This design was run with modified .lib files in place of the original ASAP7 PDK's. Gate delays, capacitances and power were changed (see the excerpt below), so these are not the results of the original ASAP7. The PDK's .lef, .gds and wire RC files are unchanged.

$ cat config.mk
export PLATFORM = asap7
export DESIGN_NAME = freq_histogram
export DESIGN_NICKNAME = d
export VERILOG_FILES = /design/src/rtl/huff_pkg.sv /design/src/rtl/sat_counter.sv /design/src/rtl/freq_histogram.sv
export SDC_FILE = /design/constraint.sdc
export NUM_CORES = 1
export LEC_CHECK = 0
export BC_NLDM_LIB_FILES = /design/modified/asap7sc7p5t_AO_RVT_FF_nldm_211120.lib /design/modified/asap7sc7p5t_INVBUF_RVT_FF_nldm_220122.lib /design/modified/asap7sc7p5t_OA_RVT_FF_nldm_211120.lib /design/modified/asap7sc7p5t_SIMPLE_RVT_FF_nldm_211120.lib /design/modified/asap7sc7p5t_SEQ_RVT_FF_nldm_220123.lib
export BUFFER_PORTS_ARGS = -buffer_cell BUFx2_ASAP7_75t_R
export CORE_ASPECT_RATIO = 1.5
export CORE_MARGIN = 1
export CORE_UTILIZATION = 47
export CORNER = BC
export CTS_CLUSTER_DIAMETER = 15
export DETAILED_ROUTE_END_ITERATION = 6
export HOLD_SLACK_MARGIN = 5.0
export PLACE_DENSITY = 0.66
export SYNTH_ARGS = -nofsm -noshare
export SYNTH_HDL_FRONTEND = slang
export SYNTH_HIERARCHICAL = 1
export SYNTH_MINIMUM_KEEP_SIZE = 0
export SYNTH_SLANG_ARGS = --single-unit
export TNS_END_PERCENT = 1
$ cat constraint.sdc
# times in ps, capacitances in fF
create_clock -name clk -period 755 [get_ports clk]
set_input_delay 151 -clock clk [delete_from_list [all_inputs] [get_ports clk]]
set_output_delay 151 -clock clk [all_outputs]
set_load 10 [all_outputs]
$ cat src/rtl/huff_pkg.sv
// Definitions shared by the histogram block and the coding stage that follows it:
// the state encoding, default sizes and the index-width helper.
package huff_pkg;

    typedef enum logic [1:0] {
        ST_IDLE  = 2'd0,
        ST_COUNT = 2'd1,
        ST_DRAIN = 2'd2,
        ST_DONE  = 2'd3
    } hist_state_e;

    localparam int DEF_NUM_SYM = 10;
    localparam int DEF_SYM_W   = 4;
    localparam int DEF_CNT_W   = 8;

    // ceil(log2(n)), but never less than 1, so a symbol index always has a bit
    function automatic int idx_bits(input int n);
        int r;
        r = 0;
        for (int i = 0; i < 31; i++)
            if ((1 << i) < n) r = i + 1;
        return (r < 1) ? 1 : r;
    endfunction

endpackage

$ cat src/rtl/sat_counter.sv
// Saturating up-counter with synchronous clear. sat_hit flags an increment
// that arrived while the counter was already at its maximum.
module sat_counter #(
    parameter int W = 8
) (
    input  logic         clk,
    input  logic         rst_n,
    input  logic         clr,
    input  logic         inc,
    output logic [W-1:0] cnt,
    output logic         sat_hit
);

    logic [W-1:0] cnt_q, cnt_d;
    logic         at_max;

    assign at_max  = &cnt_q;
    assign sat_hit = inc && at_max && !clr;
    assign cnt     = cnt_q;

    // clear wins over increment; increments at the maximum are dropped
    always_comb begin
        cnt_d = cnt_q;
        if (clr)
            cnt_d = '0;
        else if (inc && !at_max)
            cnt_d = cnt_q + W'(1);
    end

    // counter register
    always_ff @(posedge clk or negedge rst_n) begin
        if (!rst_n) cnt_q <= '0;
        else        cnt_q <= cnt_d;
    end

endmodule

$ cat src/rtl/freq_histogram.sv
// Symbol frequency histogram: counts a stream of symbols, then drains the
// per-symbol counts in ascending index order over a valid/ready port.
module freq_histogram
    import huff_pkg::*;
#(
    parameter  int NUM_SYM = DEF_NUM_SYM,
    parameter  int SYM_W   = DEF_SYM_W,
    parameter  int CNT_W   = DEF_CNT_W,
    localparam int IDX_W   = idx_bits(NUM_SYM),
    localparam int TOT_W   = CNT_W + IDX_W
) (
    input  logic             clk,
    input  logic             rst_n,
    input  logic             start,
    input  logic             skip_zero,
    input  logic             in_valid,
    input  logic             in_last,
    input  logic [SYM_W-1:0] data_in,
    output logic             out_valid,
    input  logic             out_ready,
    output logic [IDX_W-1:0] out_sym,
    output logic [CNT_W-1:0] out_freq,
    output logic             out_last,
    output logic             busy,
    output logic             done,
    output logic [TOT_W-1:0] total,
    output logic             err_range,
    output logic             sat_flag
);

    localparam logic [SYM_W:0]   NSYM     = (SYM_W+1)'(NUM_SYM);
    localparam logic [IDX_W-1:0] LAST_IDX = IDX_W'(NUM_SYM - 1);

    hist_state_e state_q, state_d;
    logic             skip_q, skip_d;
    logic [TOT_W-1:0] total_q, total_d;
    logic             err_q, err_d, sat_q, sat_d;
    logic             done_q, done_d, busy_q, busy_d;
    logic [IDX_W-1:0] idx_q, idx_d;
    logic             scan_done_q, scan_done_d;
    logic             ov_q, ov_d, olast_q, olast_d;
    logic [IDX_W-1:0] osym_q, osym_d;
    logic [CNT_W-1:0] ofreq_q, ofreq_d;

    logic [NUM_SYM-1:0]            inc, sat_hit, nz;
    logic [NUM_SYM-1:0][CNT_W-1:0] cnt;
    logic             clr, take, in_range, slot_free, higher_nz, last_entry;
    logic [CNT_W-1:0] cur_cnt;

    assign clr       = start && (state_q == ST_IDLE || state_q == ST_DONE);
    assign take      = in_valid && (state_q == ST_COUNT);
    assign in_range  = {1'b0, data_in} < NSYM;
    assign slot_free = !ov_q || out_ready;
    assign cur_cnt   = cnt[idx_q];

    for (genvar i = 0; i < NUM_SYM; i++) begin : g_cnt
        assign inc[i] = take && in_range && (data_in == SYM_W'(i));
        assign nz[i]  = |cnt[i];
        sat_counter #(.W(CNT_W)) u_cnt (
            .clk     (clk),
            .rst_n   (rst_n),
            .clr     (clr),
            .inc     (inc[i]),
            .cnt     (cnt[i]),
            .sat_hit (sat_hit[i])
        );
    end

    // any nonzero count above the scan pointer decides out_last in skip mode
    always_comb begin
        higher_nz = 1'b0;
        for (int i = 0; i < NUM_SYM; i++)
            if (nz[i] && (IDX_W'(i) > idx_q)) higher_nz = 1'b1;
    end

    assign last_entry = skip_q ? !higher_nz : (idx_q == LAST_IDX);

    // next-state: count phase, then a scan that refills the output slot whenever it frees
    always_comb begin
        state_d     = state_q;
        skip_d      = skip_q;
        total_d     = total_q;
        err_d       = err_q;
        sat_d       = sat_q;
        idx_d       = idx_q;
        scan_done_d = scan_done_q;
        ov_d        = ov_q;
        osym_d      = osym_q;
        ofreq_d     = ofreq_q;
        olast_d     = olast_q;
        done_d      = 1'b0;
        case (state_q)
            ST_IDLE, ST_DONE: begin
                if (start) begin
                    state_d = ST_COUNT;
                    skip_d  = skip_zero;
                    total_d = '0;
                    err_d   = 1'b0;
                    sat_d   = 1'b0;
                end
            end
            ST_COUNT: begin
                if (in_valid) begin
                    if (!in_range)
                        err_d = 1'b1;
                    else if (total_q != '1)
                        total_d = total_q + TOT_W'(1);
                    if (in_last) begin
                        state_d     = ST_DRAIN;
                        idx_d       = '0;
                        scan_done_d = 1'b0;
                    end
                end
                if (|sat_hit) sat_d = 1'b1;
            end
            ST_DRAIN: begin
                if (slot_free) begin
                    ov_d    = 1'b0;
                    olast_d = 1'b0;
                    if (scan_done_q) begin
                        state_d = ST_DONE;
                        done_d  = 1'b1;
                    end else begin
                        // a zero entry in skip mode just costs this one cycle
                        if (!skip_q || cur_cnt != '0) begin
                            ov_d    = 1'b1;
                            osym_d  = idx_q;
                            ofreq_d = cur_cnt;
                            olast_d = last_entry;
                        end
                        if (last_entry) scan_done_d = 1'b1;
                        else            idx_d = idx_q + IDX_W'(1);
                    end
                end
            end
            default: state_d = ST_IDLE;
        endcase
        busy_d = (state_d == ST_COUNT) || (state_d == ST_DRAIN);
    end

    // state and registered outputs
    always_ff @(posedge clk or negedge rst_n) begin
        if (!rst_n) begin
            state_q     <= ST_IDLE;
            skip_q      <= 1'b0;
            total_q     <= '0;
            err_q       <= 1'b0;
            sat_q       <= 1'b0;
            done_q      <= 1'b0;
            busy_q      <= 1'b0;
            idx_q       <= '0;
            scan_done_q <= 1'b0;
            ov_q        <= 1'b0;
            osym_q      <= '0;
            ofreq_q     <= '0;
            olast_q     <= 1'b0;
        end else begin
            state_q     <= state_d;
            skip_q      <= skip_d;
            total_q     <= total_d;
            err_q       <= err_d;
            sat_q       <= sat_d;
            done_q      <= done_d;
            busy_q      <= busy_d;
            idx_q       <= idx_d;
            scan_done_q <= scan_done_d;
            ov_q        <= ov_d;
            osym_q      <= osym_d;
            ofreq_q     <= ofreq_d;
            olast_q     <= olast_d;
        end
    end

    assign out_valid = ov_q;
    assign out_sym   = osym_q;
    assign out_freq  = ofreq_q;
    assign out_last  = olast_q;
    assign busy      = busy_q;
    assign done      = done_q;
    assign total     = total_q;
    assign err_range = err_q;
    assign sat_flag  = sat_q;

endmodule

$ cat asap7_excerpts/config.mk
# From asap7/config.mk (excerpt)
# A value set with ?= is a default, which the design's own settings replace.
export DONT_USE_CELLS          = *x1p*_ASAP7* *xp*_ASAP7*
export DONT_USE_CELLS          += SDF* ICG*
export MIN_ROUTING_LAYER       ?= M2
export MIN_CLK_ROUTING_LAYER   ?= M4
export MAX_ROUTING_LAYER       ?= M7
$ cat asap7_excerpts/tech.lef
# From asap7/lef/asap7_tech_1x_201209.lef (excerpt)
LAYER M2
  TYPE ROUTING ;
  DIRECTION HORIZONTAL ;
  WIDTH 0.018 ;
  PITCH 0.045 0.036 ;
END M2
LAYER M3
  TYPE ROUTING ;
  DIRECTION VERTICAL ;
  PITCH 0.036 ;
  WIDTH 0.018 ;
END M3
LAYER M4
  TYPE ROUTING ;
  DIRECTION HORIZONTAL ;
  PITCH 0.048 ;
  WIDTH 0.024 ;
END M4
LAYER M5
  TYPE ROUTING ;
  DIRECTION VERTICAL ;
  PITCH 0.048 ;
  WIDTH 0.024 ;
END M5
LAYER M6
  TYPE ROUTING ;
  DIRECTION HORIZONTAL ;
  PITCH 0.064 ;
  WIDTH 0.032 ;
END M6
LAYER M7
  TYPE ROUTING ;
  DIRECTION VERTICAL ;
  PITCH 0.064 ;
  WIDTH 0.032 ;
  TYPE ROUTING ;
  DIRECTION VERTICAL ;
END M7
# From asap7/lef/asap7sc7p5t_28_R_1x_220121a.lef (excerpt)
SITE asap7sc7p5t
  CLASS CORE ;
  SIZE 0.054 BY 0.270 ;
END asap7sc7p5t
$ cat asap7_excerpts/setRC.tcl
# From asap7/setRC.tcl (excerpt)
# kohm/um and fF/um, for estimates until the routed wires are extracted.
set_layer_rc -layer M2 -resistance 4.62311E-02 -capacitance 1.84542E-01
set_layer_rc -layer M3 -resistance 3.63251E-02 -capacitance 1.53955E-01
set_layer_rc -layer M4 -resistance 2.03083E-02 -capacitance 1.89434E-01
set_layer_rc -layer M5 -resistance 1.93005E-02 -capacitance 1.71593E-01
set_layer_rc -layer M6 -resistance 1.18619E-02 -capacitance 1.76146E-01
set_layer_rc -layer M7 -resistance 1.25311E-02 -capacitance 1.47030E-01
set_wire_rc -signal -resistance 3.23151E-02 -capacitance 1.73323E-01
set_wire_rc -clock -resistance 5.13971E-02 -capacitance 1.44549E-01
$ cat asap7_excerpts/modified/cells.lib
/* modified .lib (not the original values) */
/* An excerpt, not the whole library; the values are the modified ones that the flow read. It holds,
   for a selection of cell families, the type with the most instances after synthesis of the first
   run. It also covers part of the worst setup path after synthesis of the first run. Some of that
   path's arcs have their delay table, with only the index points near the path's slews and loads.
   Further tables are examples, with their first few index points only. All files have the units and
   conditions of the first. Other cells, attributes and tables are omitted. */
/* /design/modified/asap7sc7p5t_AO_RVT_FF_nldm_211120.lib (modified) */
library (asap7sc7p5t_AO_RVT_FF_nldm_211120) {
  delay_model : table_lookup;
  capacitive_load_unit (1,ff);
  leakage_power_unit : "1pW";
  time_unit : "1ps";
  voltage_unit : "1V";
  nom_voltage : 0.77;
  lu_table_template (delay_template_7x7_x1) {
    variable_1 : input_net_transition;
    variable_2 : total_output_net_capacitance;
  }
  cell (AO21x1_ASAP7_75t_R) {
    area : 0.08748;
    leakage_power () {
      value : 41.8277;
    }
    pin (Y) {
      direction : output;
      function : "(A1 * A2) + (B)";
    }
    pin (A1) {
      direction : input;
      capacitance : 0.613808;
    }
    pin (A2) {
      direction : input;
      capacitance : 0.627831;
    }
    pin (B) {
      direction : input;
      capacitance : 0.628118;
    }
  }
  cell (AOI21x1_ASAP7_75t_R) {
    area : 0.11664;
    pin (Y) {
      direction : output;
      function : "(!A1 * !B) + (!A2 * !B)";
      timing () {
        related_pin : "A2";
        timing_sense : negative_unate;
        timing_type : combinational;
        cell_rise (delay_template_7x7_x1) {
          index_1 ("5, 10, 20, 40");
          index_2 ("0.72, 1.44");
          values ( \
            "10.9851, 13.685", \
            "12.7244, 15.4611", \
            "15.3475, 18.5094", \
            "19.121, 22.9515" \
          );
        }
      }
    }
    pin (A1) {
      direction : input;
      capacitance : 1.22739;
    }
    pin (A2) {
      direction : input;
      capacitance : 1.07887;
    }
    pin (B) {
      direction : input;
      capacitance : 1.2292;
    }
  }
}
/* /design/modified/asap7sc7p5t_INVBUF_RVT_FF_nldm_220122.lib (modified) */
library (asap7sc7p5t_INVBUF_RVT_FF_nldm_211120) {
  lu_table_template (delay_template_7x7_x1) {
    variable_1 : input_net_transition;
    variable_2 : total_output_net_capacitance;
  }
  power_lut_template (power_template_7x7_x1) {
    variable_1 : input_transition_time;
    variable_2 : total_output_net_capacitance;
  }
  cell (BUFx2_ASAP7_75t_R) {
    area : 0.0729;
    leakage_power () {
      value : 65.2339;
    }
    pin (Y) {
      direction : output;
      function : "A";
      timing () {
        related_pin : "A";
        timing_sense : positive_unate;
        timing_type : combinational;
        cell_rise (delay_template_7x7_x1) {
          index_1 ("5, 10");
          index_2 ("23.04, 46.08, 92.16");
          values ( \
            "51.5594, 88.6382, 162.692", \
            "53.4297, 90.5039, 164.568" \
          );
        }
      }
    }
    pin (A) {
      direction : input;
      capacitance : 0.536649;
    }
  }
  cell (INVx1_ASAP7_75t_R) {
    area : 0.04374;
    leakage_power () {
      value : 32.6162;
    }
    pin (Y) {
      direction : output;
      function : "!A";
      timing () {
        related_pin : "A";
        timing_sense : negative_unate;
        timing_type : combinational;
        cell_fall (delay_template_7x7_x1) {
          index_1 ("80, 160");
          index_2 ("1.44, 2.88, 5.76");
          values ( \
            "14.8725, 21.6189, 32.0642", \
            "18.5444, 27.5966, 41.2593" \
          );
        }
      }
      internal_power () {
        related_pin : "A";
        rise_power (power_template_7x7_x1) {
          index_1 ("5, 10, 20");
          index_2 ("0.72, 1.44");
          values ( \
            "0.20607, 0.212234", \
            "0.198411, 0.20212", \
            "0.201086, 0.202536" \
          );
        }
      }
    }
    pin (A) {
      direction : input;
      capacitance : 0.533298;
    }
  }
}
/* /design/modified/asap7sc7p5t_OA_RVT_FF_nldm_211120.lib (modified) */
library (asap7sc7p5t_OA_RVT_FF_nldm_211120) {
  lu_table_template (delay_template_7x7_x1) {
    variable_1 : input_net_transition;
    variable_2 : total_output_net_capacitance;
  }
  power_lut_template (power_template_7x7_x1) {
    variable_1 : input_transition_time;
    variable_2 : total_output_net_capacitance;
  }
  cell (OA211x2_ASAP7_75t_R) {
    area : 0.11664;
    leakage_power () {
      value : 112.067;
    }
    pin (Y) {
      direction : output;
      function : "(A1 * B * C) + (A2 * B * C)";
      timing () {
        related_pin : "A1";
        timing_sense : positive_unate;
        timing_type : combinational;
        cell_rise (delay_template_7x7_x1) {
          index_1 ("5, 10");
          index_2 ("1.44, 2.88");
          values ( \
            "32.9103, 37.8139", \
            "35.3238, 40.0647" \
          );
        }
      }
      internal_power () {
        related_pin : "C";
        when : "(!A1 * A2 * B)";
        rise_power (power_template_7x7_x1) {
          index_1 ("5, 10, 20");
          index_2 ("1.44, 2.88, 5.76");
          values ( \
            "0.251546, 0.258122, 0.268243", \
            "0.249213, 0.255566, 0.265775", \
            "0.246318, 0.251685, 0.254816" \
          );
        }
      }
    }
    pin (A1) {
      direction : input;
      capacitance : 0.449168;
    }
    pin (A2) {
      direction : input;
      capacitance : 0.473448;
    }
    pin (B) {
      direction : input;
      capacitance : 0.362724;
    }
    pin (C) {
      direction : input;
      capacitance : 0.371227;
    }
  }
}
/* /design/modified/asap7sc7p5t_SIMPLE_RVT_FF_nldm_211120.lib (modified) */
library (asap7sc7p5t_SIMPLE_RVT_FF_nldm_250407) {
  lu_table_template (delay_template_7x7) {
    variable_1 : input_net_transition;
    variable_2 : total_output_net_capacitance;
  }
  cell (AND2x2_ASAP7_75t_R) {
    area : 0.08748;
    pin (Y) {
      direction : output;
      function : "(A * B)";
      timing () {
        related_pin : "A";
        timing_sense : positive_unate;
        timing_type : combinational;
        cell_rise (delay_template_7x7) {
          index_1 ("5, 10");
          index_2 ("1.44, 2.88");
          values ( \
            "19.3509, 22.6644", \
            "20.6426, 23.9529" \
          );
        }
      }
    }
    pin (A) {
      direction : input;
      capacitance : 0.548561;
    }
    pin (B) {
      direction : input;
      capacitance : 0.559701;
    }
  }
  cell (AND3x1_ASAP7_75t_R) {
    area : 0.08748;
    cell_leakage_power : 45.1376;
    leakage_power () {
      value : 45.1376;
    }
    pin (Y) {
      direction : output;
      function : "(A * B * C)";
    }
    pin (A) {
      direction : input;
      capacitance : 0.633722;
    }
    pin (B) {
      direction : input;
      capacitance : 0.594074;
    }
    pin (C) {
      direction : input;
      capacitance : 0.626054;
    }
  }
  cell (NAND2x1_ASAP7_75t_R) {
    area : 0.08748;
    cell_leakage_power : 48.9253;
    leakage_power () {
      value : 48.9253;
    }
    pin (Y) {
      direction : output;
      function : "(!A) + (!B)";
      timing () {
        related_pin : "A";
        timing_sense : negative_unate;
        timing_type : combinational;
        cell_rise (delay_template_7x7) {
          index_1 ("40, 80, 160");
          index_2 ("0.72, 1.44, 2.88");
          values ( \
            "16.4925, 19.5726, 24.8797", \
            "22.6271, 26.6672, 33.6571", \
            "31.9254, 37.2873, 46.4897" \
          );
        }
      }
    }
    pin (A) {
      direction : input;
      capacitance : 0.992662;
    }
    pin (B) {
      direction : input;
      capacitance : 0.994106;
    }
  }
  cell (NOR2x1_ASAP7_75t_R) {
    area : 0.08748;
    cell_leakage_power : 38.0745;
    leakage_power () {
      value : 38.0745;
    }
    pin (Y) {
      direction : output;
      function : "(!A * !B)";
    }
    pin (A) {
      direction : input;
      capacitance : 1.18749;
    }
    pin (B) {
      direction : input;
      capacitance : 1.20357;
    }
  }
  cell (NOR3x1_ASAP7_75t_R) {
    area : 0.16038;
    pin (Y) {
      direction : output;
      function : "(!A * !B * !C)";
      timing () {
        related_pin : "C";
        timing_sense : negative_unate;
        timing_type : combinational;
        cell_fall (delay_template_7x7) {
          index_1 ("20, 40");
          index_2 ("0.72, 1.44, 2.88");
          values ( \
            "12.9404, 14.8215, 18.2088", \
            "16.9441, 19.3341, 23.5209" \
          );
        }
      }
    }
    pin (A) {
      direction : input;
      capacitance : 1.5644;
    }
    pin (B) {
      direction : input;
      capacitance : 1.52217;
    }
    pin (C) {
      direction : input;
      capacitance : 1.47935;
    }
  }
  cell (OR4x1_ASAP7_75t_R) {
    area : 0.10206;
    cell_leakage_power : 53.2663;
    leakage_power () {
      value : 53.2663;
    }
    pin (Y) {
      direction : output;
      function : "(A) + (B) + (C) + (D)";
      timing () {
        related_pin : "D";
        timing_sense : positive_unate;
        timing_type : combinational;
        cell_fall (delay_template_7x7) {
          index_1 ("5, 10, 20");
          index_2 ("0.72, 1.44");
          values ( \
            "38.4709, 42.8162", \
            "39.6713, 44.0135", \
            "41.9457, 46.2998" \
          );
        }
      }
    }
    pin (A) {
      direction : input;
      capacitance : 0.663499;
    }
    pin (B) {
      direction : input;
      capacitance : 0.619781;
    }
    pin (C) {
      direction : input;
      capacitance : 0.618457;
    }
    pin (D) {
      direction : input;
      capacitance : 0.636747;
    }
  }
  cell (TIEHIx1_ASAP7_75t_R) {
    area : 0.04374;
    cell_leakage_power : 0.864846;
    leakage_power () {
      value : 0.864846;
    }
    pin (H) {
      direction : output;
      function : "1";
    }
  }
}
/* /design/modified/asap7sc7p5t_SEQ_RVT_FF_nldm_220123.lib (modified) */
library (asap7sc7p5t_SEQ_RVT_FF_nldm_220123) {
  lu_table_template (delay_template_7x7) {
    variable_1 : input_net_transition;
    variable_2 : total_output_net_capacitance;
  }
  power_lut_template (passive_power_template_7x1) {
    variable_1 : input_transition_time;
  }
  cell (DFFASRHQNx1_ASAP7_75t_R) {
    area : 0.37908;
    leakage_power () {
      value : 211.645;
    }
    pin (QN) {
      direction : output;
      function : "IQN";
      timing () {
        related_pin : "CLK";
        timing_sense : non_unate;
        timing_type : rising_edge;
        cell_rise (delay_template_7x7) {
          index_1 ("5, 10");
          index_2 ("0.72, 1.44");
          values ( \
            "56.1547, 61.5232", \
            "58.4577, 63.8415" \
          );
        }
      }
    }
    pin (CLK) {
      direction : input;
      capacitance : 0.447805;
      internal_power () {
        when : "(!D * !RESETN * !SETN * !QN)";
        rise_power (passive_power_template_7x1) {
          index_1 ("5, 10, 20");
          values ( \
            "0.36126, 0.356033, 0.35097" \
          );
        }
      }
    }
    pin (D) {
      direction : input;
      capacitance : 0.554852;
    }
    pin (RESETN) {
      direction : input;
      capacitance : 0.714589;
    }
    pin (SETN) {
      direction : input;
      capacitance : 1.03637;
    }
    ff (IQN,IQNN) {
      clear : "!SETN";
      clocked_on : "CLK";
      next_state : "!D";
      preset : "!RESETN";
    }
  }
}
The following results are with the modified .lib, not the original.
# Use of the excerpt's cells after synthesis of the first run
[synth_cell_usage] cell_type="INVx1" n=164 total_area_um2=7.173
[synth_cell_usage] cell_type="DFFASRHQNx1" n=118 total_area_um2=44.731
[synth_cell_usage] cell_type="AO21x1" n=63 total_area_um2=5.511
[synth_cell_usage] cell_type="OA211x2" n=58 total_area_um2=6.765
[synth_cell_usage] cell_type="NAND2x1" n=57 total_area_um2=4.986
[synth_cell_usage] cell_type="AOI21x1" n=54 total_area_um2=6.299
[synth_cell_usage] cell_type="OR4x1" n=44 total_area_um2=4.491
[synth_cell_usage] cell_type="AND3x1" n=35 total_area_um2=3.062
[synth_cell_usage] cell_type="AND2x2" n=33 total_area_um2=2.887
[synth_cell_usage] cell_type="BUFx2" n=32 total_area_um2=2.333
[synth_cell_usage] cell_type="NOR2x1" n=27 total_area_um2=2.362
[synth_cell_usage] cell_type="TIEHIx1" n=11 total_area_um2=0.481
[synth_cell_usage] cell_type="NOR3x1" n=10 total_area_um2=1.604
[synth_cell_usage] cell_type="types not in the excerpt (24)" n=245 total_area_um2=27.221
[synth_cell_usage] cell_type="all cells" n=951 total_area_um2=119.906

# Worst setup path after synthesis of the first run, arc by arc
# OpenSTA, ideal clock, no wires.
[synth_path_start] path_type="input -> register" input_arrival_ps=151.0
[synth_path_arcs] cell_type="AND2x2" arc="A to Y" edge_in_out="rise to rise" input_transition_ps=0.0 fanout=1 load_fF=0.54 arc_delay_ps=16.0 t_out_ps=167.0
[synth_path_arcs] cell_type="BUFx2" arc="A to Y" edge_in_out="rise to rise" input_transition_ps=7.9 fanout=36 load_fF=35.60 arc_delay_ps=72.9 t_out_ps=239.8
[synth_path_arcs] cell_type="INVx1" arc="A to Y" edge_in_out="rise to fall" input_transition_ps=132.5 fanout=8 load_fF=4.59 arc_delay_ps=33.0 t_out_ps=272.8
[synth_path_arcs] cell_type="NAND2x1" arc="A to Y" edge_in_out="fall to rise" input_transition_ps=43.5 fanout=2 load_fF=1.96 arc_delay_ps=22.2 t_out_ps=295.0
[synth_path_arcs] cell_type="NOR3x1" arc="C to Y" edge_in_out="rise to fall" input_transition_ps=24.9 fanout=1 load_fF=0.64 arc_delay_ps=13.7 t_out_ps=308.7
[synth_path_arcs] cell_type="OR4x1" arc="D to Y" edge_in_out="fall to fall" input_transition_ps=14.2 fanout=1 load_fF=0.64 arc_delay_ps=40.1 t_out_ps=348.8
[synth_path_arcs] cell_type="OR4x1" arc="D to Y" edge_in_out="fall to fall" input_transition_ps=14.3 fanout=1 load_fF=1.08 arc_delay_ps=42.8 t_out_ps=391.6
[synth_path_arcs] cell_type="AOI21x1" arc="A2 to Y" edge_in_out="fall to rise" input_transition_ps=17.8 fanout=1 load_fF=1.20 arc_delay_ps=16.8 t_out_ps=408.5
[synth_path_arcs] cell_type="NOR2x1" arc="B to Y" edge_in_out="rise to fall" input_transition_ps=31.6 fanout=1 load_fF=0.55 arc_delay_ps=8.8 t_out_ps=417.2
[synth_path_end] arrival_ps=417.2 required_ps=742.3 path_slack_ps=325.1

The following results are with the modified .lib, not the original.
==> impl_metrics.json, run 1 <==
{
  "netSwitchingFraction_pct": 41.8,
  "wl_m4_um": 143,
  "rr_startpoint": "idx_q[1]",
  "port_buffers": 40,
  "root_buffer": "BUFx4",
  "seq_power_share_pct": 26.9,
  "wl_m3_um": 1440,
  "first_pass_iters": 4,
  "gp_congestion": 0.580,
  "yosys_warnings": 42,
  "rows": 72,
  "core-area_um2": 253,
  "cts_resized": 0,
  "routedWlPerCell_um": 2.06,
  "min-delay-start": "out_freq[0]",
  "power_density_nw_per_um2": 6900,
  "grt_max_degree": 70,
  "route.vias.total": 8826,
  "fin_crit_sh_pct": 63.3,
  "cts_tree": "built",
  "path_cells": "BUFx3, OA211x2, OR3x1, OA211x2, AND3x1, AO21x2, OAI22x1",
  "postCtsSetupBuffers": 0,
  "worst_path_max_delay_cell": "AO21x2",
  "crit_cells": 7,
  "grt-ovfl-total": 0,
  "register_area_um2": 44.7,
  "critical-path-max-stage-delay_ps": 78,
  "die_w_um": 15.0,
  "path_common_cell": "OA211x2",
  "critPathCaptureType": "flip-flop",
  "io_pins": 41,
  "min_path_cells": 1,
  "hold_path_end": "out_freq[0]",
  "p_sw_uw": 384,
  "rsz0062_at_grt": "false",
  "place_area_um2": 127,
  "synth.avg_cell_area_um2": 0.126,
  "drive_above_1_share_pct": 25.5,
  "p_leak_uw": 0.0614,
  "maxCapViolations": 0,
  "wl_um": 2520,
  "grt_pass1_wl_um": 4020,
  "ctsHoldBuffers": 0,
  "grt_pass1_vias": 8095,
  "critPathRequiredTime_ps": 805,
  "path_delay_family": "compound AO/OA/AOI/OAI gates",
  "yosysUniqueCellTypes": 37,
  "critPathKind": "reg2reg",
  "cts_sinks": 118,
  "syn_inst": 951,
  "worstPathArrival_ps": 528,
  "place_hpwl_um": 1950,
  "clock_latency_ps": 75,
  "synth-seq-cells": 118,
  "syn_to_final_growth_pct": 11.1,
  "share_comb_of_total_power_pct": 43.2,
  "synth-seq-area-share_pct": 37.3,
  "h-tree-depth": 4,
  "power.internal_uw": 535,
  "multi_input_area_um2": 62.8,
  "drt-initial-drc-count": 195,
  "wl_m2_um": 870,
  "critPathMaxFanout": 54,
  "drc": 0,
  "slew_viol_final": 0,
  "ir_worst_vdd_mv": 2.31,
  "dieHeight_um": 21.6,
  "r2r_slack_ps": 277,
  "num_antenna_cells": 0,
  "min_path_type": "reg2reg",
  "max_freq_ghz": 2.09,
  "reg2reg_depth": 7,
  "clk_path_buf_depth": 2,
  "maxSlewHeadroom_pct": 44.7,
  "dpl.cell_count": 1190,
  "path_clk_slew_ps": 13,
  "fillers": 1418,
  "report.final.hold_viol_count": 0,
  "final.min_clock_period_ps": 478,
  "path_buf_inv": 1,
  "avgViaCountPerCell": 7.22,
  "setup_viol": 0,
  "r2r_end": "out_last",
  "pwr-share-clk_pct": 29.9,
  "worst_pin_slew_ps": 177,
  "floorplan.die_area_um2": 324,
  "numCtsBuffers": 17,
  "ant_nets": 0,
  "fin_skew_ps": 3.81,
  "start_kind": "flip-flop",
  "grtUsageTotal_pct": 9.73,
  "fin_setup_tns_ps": 0,
  "initial_utilization_pct": 47.4,
  "final_area_um2": 133,
  "status": "complete, no violations",
  "layout.nets": 1076,
  "layout.cells.non_filler": 1222,
  "synth_area_um2": 120
}
==> worst register-to-register path, delay by kind of cell (launching register included) <==
kind                   cells  stage delay [ps]
DFF                        1               63
AOI/OAI and AO/OA          4              246
buffers and inverters      1               51
and+or+nand+nor            2               93
==> final cells by class <==
class / count / area share, %
multi-input combinational: 602 / 47.1
sequential: 118 / 33.6
inverter: 164 / 5.39
clock buffer: 26 / 3.95
tie: 118 / 3.87
tap: 144 / 3.15
timing repair buffer: 44 / 2.46
clock inverter: 6 / 0.471
==> registers in the layout (all words and copies together), names as in the netlist <==
name             count
scan_done_q          1
out_last             1
state_q              2
busy                 1
idx_q                4
skip_q               1
out_freq             8
out_sym              4
err_range            1
done                 1
g_cnt.u_cnt/cnt     80
sat_flag             1
total               12
out_valid            1
==> worst max path at each step <==
stage                     from        to  slack (ps)
detailed placement       start  sat_flag         282
finish                idx_q[1]  out_last         277
global route        state_q[1]  sat_flag         269
floorplan                start  sat_flag         325
CTS                   idx_q[0]  out_last         285
global placement         start  sat_flag         281
==> power groups by stage <==
stage | clock network [uW] | logic [uW] | registers, uW
after floorplan | 0 | 363 | 244
after detailed placement | 0 | 396 | 251
after CTS | 278 | 397 | 247
after global placement | 0 | 394 | 251
final | 275 | 397 | 247
after global routing | 286 | 413 | 250
==> cell families after synthesis <==
| kind of cell | synth area share (%) |
|---|---|
| buffers and inverters | 9.95 |
| other | 0.401 |
| and+or+nand+nor | 24.6 |
| DFF | 37.3 |
| AOI/OAI and AO/OA | 27.7 |
==> cells in the mapped netlist <==
cell type | number | area [um2]
AND3x1 | 35 | 3.06
AO22x1 | 2 | 0.262
INVx1 | 164 | 7.17
AOI211x1 | 12 | 2.10
BUFx6f | 3 | 0.437
AND4x1 | 5 | 0.510
TIEHIx1 | 11 | 0.481
OR3x1 | 32 | 2.80
AO21x1 | 63 | 5.51
OA211x2 | 58 | 6.77
BUFx2 | 32 | 2.33
BUFx3 | 16 | 1.40
AOI22x1 | 1 | 0.146
OR5x1 | 4 | 0.467
AOI21x1 | 54 | 6.30
BUFx4f | 5 | 0.583
AO32x1 | 1 | 0.117
NOR3x1 | 10 | 1.60
OA21x2 | 43 | 4.39
DFFASRHQNx1 | 118 | 44.7
OA33x2 | 1 | 0.146
NOR2x1 | 27 | 2.36
OA222x2 | 4 | 0.700
NAND2x1 | 57 | 4.99
AO21x2 | 1 | 0.102
OA22x2 | 1 | 0.146
OAI21x1 | 49 | 5.72
OR4x1 | 44 | 4.49
AND2x2 | 33 | 2.89
OAI22x1 | 2 | 0.292
OA31x2 | 1 | 0.219
OR4x2 | 20 | 2.33
AND5x1 | 2 | 0.233
AO222x2 | 2 | 0.350
OR3x2 | 1 | 0.102
OR2x2 | 27 | 2.36
OR3x4 | 10 | 1.31
==> cell usage in the layout, fill, tap and decap left out, types with 16 or more instances in the layout <==
cell,n
BUFx10,16
OR4x2,20
AO21x1,63
OA211x2,58
TIEHIx1,118
AND2x2,33
OR3x1,32
OA21x2,43
AOI21x1,54
DFFASRHQNx1,118
INVx1,167
NOR2x1,27
AND3x1,35
OR2x2,27
OAI21x1,49
NAND2x1,57
BUFx2,39
OR4x1,44
==> metal layers <==
metal / track usage (%) / part of all wire [%] / vias up
M1: - / - / 3382
M2: 19.3 / 34 / 5040
M3: 22.4 / 57 / 344
M4: 2.10 / 5.7 / 60
M5: 3.09 / 2.7 / 0
M6: 0 / 0 / 0
M7: 0 / 0 / -
==> metrics by stage <==
stage | utilization [%] | total power, uW | hold slack [ps] | setup WS (ps)
6_report | 52.7 | 919 | 60.3 | 277
5_1_grt | 52.7 | 949 | 62.4 | 269
4_1_cts | 52.7 | 922 | 61.2 | 285
3_5_place_dp | 50.3 | 648 | 60.8 | 282
3_3_place_gp | 50.3 | 645 | 60.4 | 281
2_1_floorplan | - | 606 | 58.2 | 325
(Power assumes the default switching activity.)
==> run 2, diff against run 1 <==
--- a/config.mk
+++ b/config.mk
@@ -14,7 +14,7 @@
 export CTS_CLUSTER_DIAMETER = 15
 export DETAILED_ROUTE_END_ITERATION = 6
 export HOLD_SLACK_MARGIN = 5.0
-export PLACE_DENSITY = 0.66
+export PLACE_DENSITY = 0.68
 export SYNTH_ARGS = -nofsm -noshare
 export SYNTH_HDL_FRONTEND = slang
 export SYNTH_HIERARCHICAL = 1
==> constraint.sdc (replaced) <==
# times in ps, capacitances in fF
create_clock -name clk -period 405 [get_ports clk]
set_input_delay 81 -clock clk [delete_from_list [all_inputs] [get_ports clk]]
set_output_delay 81 -clock clk [all_outputs]
set_load 10 [all_outputs]
The following results are with the modified .lib, not the original.
==> impl_metrics.json, run 2 (same netlist as run 1, synthesis figures left out) <==
{
  "final_cell_mix": "INVx1, DFFASRHQNx1, TIEHIx1, BUFx3, AO21x1",
  "pwr-share-clk_pct": 26.9,
  "initial_utilization_pct": 47.4,
  "die_w_um": 15.0,
  "h-tree-depth": 4,
  "route.vias.total": 9131,
  "wl_m3_um": 1460,
  "share_comb_of_total_power_pct": 47.0,
  "critPathCaptureType": "flip-flop",
  "cts_sinks": 118,
  "first_pass_iters": 4,
  "grt_pass1_wl_um": 4160,
  "worst_path_max_delay_cell": "DFFASRHQNx1",
  "clock_latency_ps": 77,
  "drt-initial-drc-count": 279,
  "power.internal_uw": 1010,
  "cts_resized": 0,
  "syn_to_final_growth_pct": 16.4,
  "grtUsageTotal_pct": 10.0,
  "fin_crit_sh_pct": 97.5,
  "min_path_type": "in2async",
  "layout.nets": 1154,
  "port_buffers": 40,
  "wl_m2_um": 897,
  "start_kind": "flip-flop",
  "ir_worst_vdd_mv": 4.03,
  "floorplan.die_area_um2": 324,
  "gp_congestion": 0.581,
  "p_leak_uw": 0.0691,
  "numCtsBuffers": 17,
  "netSwitchingFraction_pct": 42.2,
  "drc": 0,
  "maxSlewHeadroom_pct": 54.9,
  "routedWlPerCell_um": 1.99,
  "wl_m4_um": 170,
  "dpl.cell_count": 1266,
  "worstPathArrival_ps": 451,
  "layout.cells.non_filler": 1298,
  "maxCapViolations": 0,
  "p_total_uw": 1740,
  "worst_pin_slew_ps": 144,
  "dieHeight_um": 21.6,
  "final_area_um2": 140,
  "path_clk_slew_ps": 13,
  "io_pins": 41,
  "core-area_um2": 253,
  "critPathKind": "reg2reg",
  "critPathMaxFanout": 25,
  "place_hpwl_um": 2000,
  "rsz0062_at_grt": "true",
  "drive_above_1_share_pct": 30.5,
  "setup_viol": 0,
  "rows": 72,
  "seq_power_share_pct": 26.1,
  "clk_path_buf_depth": 2,
  "largest_register_ffs": 80,
  "avgViaCountPerCell": 7.03,
  "slew_viol_final": 0,
  "grt_pass1_vias": 8409,
  "fin_skew_ps": 5.42,
  "path_cells": "BUFx6f, OA211x2, OR4x1, OA31x2, OA211x2, OA33x2, OAI21x1",
  "place_area_um2": 134,
  "grt-ovfl-total": 0,
  "critPathRequiredTime_ps": 461,
  "status": "complete, no violations",
  "grt_max_degree": 75,
  "power_density_nw_per_um2": 12500,
  "final_common_cell": "INVx1",
  "max_freq_ghz": 2.53,
  "num_antenna_cells": 0,
  "utilization_pct": 55.2,
  "wl_um": 2580,
  "critical-path-max-stage-delay_ps": 88,
  "p_sw_uw": 735,
  "cts_tree": "built",
  "root_buffer": "BUFx4",
  "report.final.hold_viol_count": 0,
  "ant_nets": 0,
  "path_common_cell": "OA211x2",
  "final.min_clock_period_ps": 395
}
run 2: final cells by class:
cell class,count,area (um2)
timing repair buffer,122,10.4
inverter,164,7.17
multi-input combinational,602,62.8
clock buffer,22,4.45
sequential,118,44.7
fill,1462,113
tie,118,5.16
tap,144,4.20
clock inverter,8,0.627
run 2: through the flow:
stage | hold slack (ps) | TNS (ps) | setup WS, ps
after detailed placement | 60.7 | 0 | 9.31
after global placement | 60.4 | 0 | 12.2
after floorplan | 55.3 | 0 | 0.820
after global routing | 13.7 | -9.09 | -2.71
after CTS | 6.07 | 0 | 4.09
final | 17.4 | 0 | 10.1
run 2: worst paths after layout:
kind / startpoint / end / slack (ps) / depth (start not counted)
max reg2reg: idx_q[1] / idx_q[1] / 10 / 7
min reg2reg: out_freq[4] / out_freq[4] / 60 / 1
max: idx_q[1] / idx_q[1] / 10 / 7
min in group clk: skip_zero / skip_q / 19 / 2
max in group asynchronous: rst_n / g_cnt[1].u_cnt/cnt[4] / 282 / 3
min: rst_n / g_cnt[4].u_cnt/cnt[4] / 17 / 2
run 2: timing repair:
item | 4_1_cts | 5_1_grt
hold endpoints to repair | 0 | 3
setup buffers | 0 | 1
hold buffers | 0 | 1
endpoints found under the setup margin | 0 | 10
run 2: power groups by stage:
stage / registers, uW / clock network, uW / logic [uW]
floorplan: 455 / 0 / 675
global placement: 462 / 0 / 816
detailed placement: 462 / 0 / 817
CTS: 454 / 475 / 820
global route: 458 / 492 / 851
finish: 454 / 469 / 819
run 2: worst max-delay path: cells and delay by family (launching register included):
family / cells / cell delay [ps]
buffers and inverters: 1 / 37
DFF: 1 / 88
AOI/OAI and AO/OA: 5 / 206
and+or+nand+nor: 1 / 42
run 2: routing by layer:
layer  up-vias  share of wire (%)  global-route usage [%]
M2        5153                 35                    20.6
M3         403                 57                    23.1
M7           -                  0                       0
M5           0                1.9                    2.57
M6           0                  0                       0
M4          39                6.6                    2.15
M1        3536                  -                       -
==> run 3, diff against run 2 <==
--- a/config.mk
+++ b/config.mk
@@ -5,6 +5,7 @@
 export SDC_FILE = /design/constraint.sdc
 export NUM_CORES = 1
 export LEC_CHECK = 0
+export ABC_AREA = 1
 export BC_NLDM_LIB_FILES = /design/modified/asap7sc7p5t_AO_RVT_FF_nldm_211120.lib /design/modified/asap7sc7p5t_INVBUF_RVT_FF_nldm_220122.lib /design/modified/asap7sc7p5t_OA_RVT_FF_nldm_211120.lib /design/modified/asap7sc7p5t_SIMPLE_RVT_FF_nldm_211120.lib /design/modified/asap7sc7p5t_SEQ_RVT_FF_nldm_220123.lib
 export BUFFER_PORTS_ARGS = -buffer_cell BUFx2_ASAP7_75t_R
 export CORE_ASPECT_RATIO = 1.5
The following results are with the modified .lib, not the original.
==> impl_metrics.json, run 3 <==
{
  "cts_sinks": 118,
  "cts_resized": 0,
  "dieHeight_um": 25.4,
  "multi_input_area_um2": 110,
  "critPathMaxFanout": 7,
  "first_pass_iters": 4,
  "io_pins": 41,
  "place_hpwl_um": 2580,
  "fin_crit_sh_pct": 96.1,
  "postCtsSetupBuffers": 0,
  "top_usage_layer": "M3",
  "final_cell_mix": "NAND2x1, NOR2x1, INVx1, NAND3x1",
  "final.min_clock_period_ps": 389,
  "syn_to_final_growth_pct": 11.4,
  "maxCapViolations": 0,
  "final_area_um2": 192,
  "grt_use_m4_pct": 1.88,
  "clk_path_buf_depth": 2,
  "port_buffers": 40,
  "power_density_nw_per_um2": 10300,
  "critPathRequiredTime_ps": 467,
  "synth-seq-cells": 118,
  "num_antenna_cells": 0,
  "cts_tree": "built",
  "worstPathArrival_ps": 451,
  "ant_nets": 0,
  "maxSlewHeadroom_pct": 34.9,
  "synth_area_um2": 172,
  "ctsHoldBuffers": 1,
  "largest_register_ffs": 80,
  "synthTopCellsByCount": "NAND2x1, NOR2x1, INVx1",
  "m2_usage_pct": 18.2,
  "grt_pass1_vias": 10450,
  "critPathKind": "reg2reg",
  "synth-seq-area-share_pct": 26.0,
  "yosysUniqueCellTypes": 32,
  "clock_latency_ps": 73,
  "wl_m2_um": 1100,
  "wl_m4_um": 163,
  "synth.avg_cell_area_um2": 0.126,
  "die_w_um": 17.6,
  "max_freq_ghz": 2.57,
  "grt-ovfl-total": 0,
  "status": "complete, no violations",
  "path_clk_slew_ps": 11,
  "rows": 86,
  "layout.cells.non_filler": 1712,
  "wl_um": 3220,
  "grt_max_degree": 100,
  "min_path_type": "in2async",
  "p_leak_uw": 0.0856,
  "wl_m3_um": 1900,
  "fillers": 1960,
  "drc": 0,
  "critPathCaptureType": "flip-flop",
  "yosys-top-cells-area": "DFFASRHQNx1, NAND2x1, NAND3x1",
  "grtUsageTotal_pct": 9.23,
  "numCtsBuffers": 17,
  "dpl.cell_count": 1679,
  "setup_viol": 0,
  "root_buffer": "BUFx8",
  "drt-initial-drc-count": 109,
  "avgViaCountPerCell": 6.20,
  "report.final.hold_viol_count": 0,
  "layout.nets": 1538,
  "synth_area_leader_cell": "DFFASRHQNx1",
  "floorplan.die_area_um2": 448,
  "start_kind": "flip-flop",
  "rsz0062_at_grt": "false",
  "routedWlPerCell_um": 1.88,
  "syn_inst": 1366,
  "final_common_cell": "NAND2x1",
  "slew_viol_final": 0,
  "fin_setup_tns_ps": 0,
  "drive_above_1_share_pct": 23.5,
  "route.vias.total": 10616,
  "synth.top_cell.area_share_pct": 26.0,
  "core-area_um2": 361,
  "h-tree-depth": 4,
  "initial_utilization_pct": 47.6,
  "r2r_slack_ps": 16,
  "register_area_um2": 44.7,
  "fin_skew_ps": 5.50,
  "gp_congestion": 0.574,
  "synth_ff_type": "DFFASRHQNx1",
  "synth.most_common_cell": "NAND2x1",
  "ir_worst_vdd_mv": 4.55,
  "place_area_um2": 183,
  "grt_pass1_wl_um": 5240,
  "yosys_warnings": 42,
  "ys_async_sr_fraction_pct": 100,
  "gr-usage-m3_pct": 22.0,
  "worst_pin_slew_ps": 208
}
run 3: cell count changes after synthesis, sizes merged, moves of 57 or more:
cell	previous run	this run
NAND2	57	366
NOR2	27	243
NAND3	0	145
INV	164	248
OR4	64	3
OA211	58	1
run 3: area by class of cell:
type                    instances  share of cell area, %
clock buffers                  25                   4.02
clock inverters                 7                  0.578
inverters                     248                   6.62
multi-input cells             957                   57.3
flip-flops and latches        118                   23.3
well taps                     172                   2.62
tie cells                     118                   2.69
repair buffers                 67                   2.81
run 3: logic make-up (layout without fill, tap and decap cells):
kind of cell,Yosys count,after routing,share of synthesized area [%]
AO/OA/AOI/OAI,76,76,4.84
XOR/XNOR,47,47,4.38
buffers and inverters,280,347,9.86
flip-flops,118,118,26.0
other,11,118,0.280
AND/OR/NAND/NOR,834,834,54.6
run 3: power breakdown:
group	switching, uW	internal, uW	leakage (uW)
Combinational	569	270	0.0660
Sequential	39.5	353	0.0133
Clock	227	512	0.00638
Total	835	1140	0.0856
run 3: through the flow:
step	setup WS (ps)	util, %	power (uW)	hold WS, ps
after floorplan	21.3	-	1170	55.3
after global placement	29.0	50.6	1240	60.9
after detailed placement	24.1	50.6	1240	61.1
after CTS	18.2	53.1	1980	16.2
after global routing	4.28	53.1	2030	17.3
final	15.8	53.1	1970	19.3
run 3: final timing paths:
path / endpoint / depth (start not counted) / from
max: sat_flag / 11 / state_q[1]
min: g_cnt[7].u_cnt/cnt[6] / 2 / rst_n
max reg2reg: sat_flag / 11 / state_q[1]
min reg2reg: out_sym[0] / 3 / out_sym[0]
max in group asynchronous: g_cnt[8].u_cnt/cnt[0] / 3 / rst_n
min in group clk: skip_q / 2 / skip_zero
run 3: worst max-delay path, stage by stage (launching register included):
cell and delay (ps):
DFFASRHQNx1 71, INVx1 16, NOR2x1 21, AND2x2 40, AND5x1 42, INVx1 23
NOR2x1 14, INVx1 18, NOR2x1 14, OR4x1 47, OR4x1 41, AO21x1 25
run 3: routing by layer:
metal	up-vias	part of all wire (%)
M2	5947	34
M6	0	0
M1	4315	-
M4	41	5.1
M5	0	1.6
M3	313	59
M7	-	0
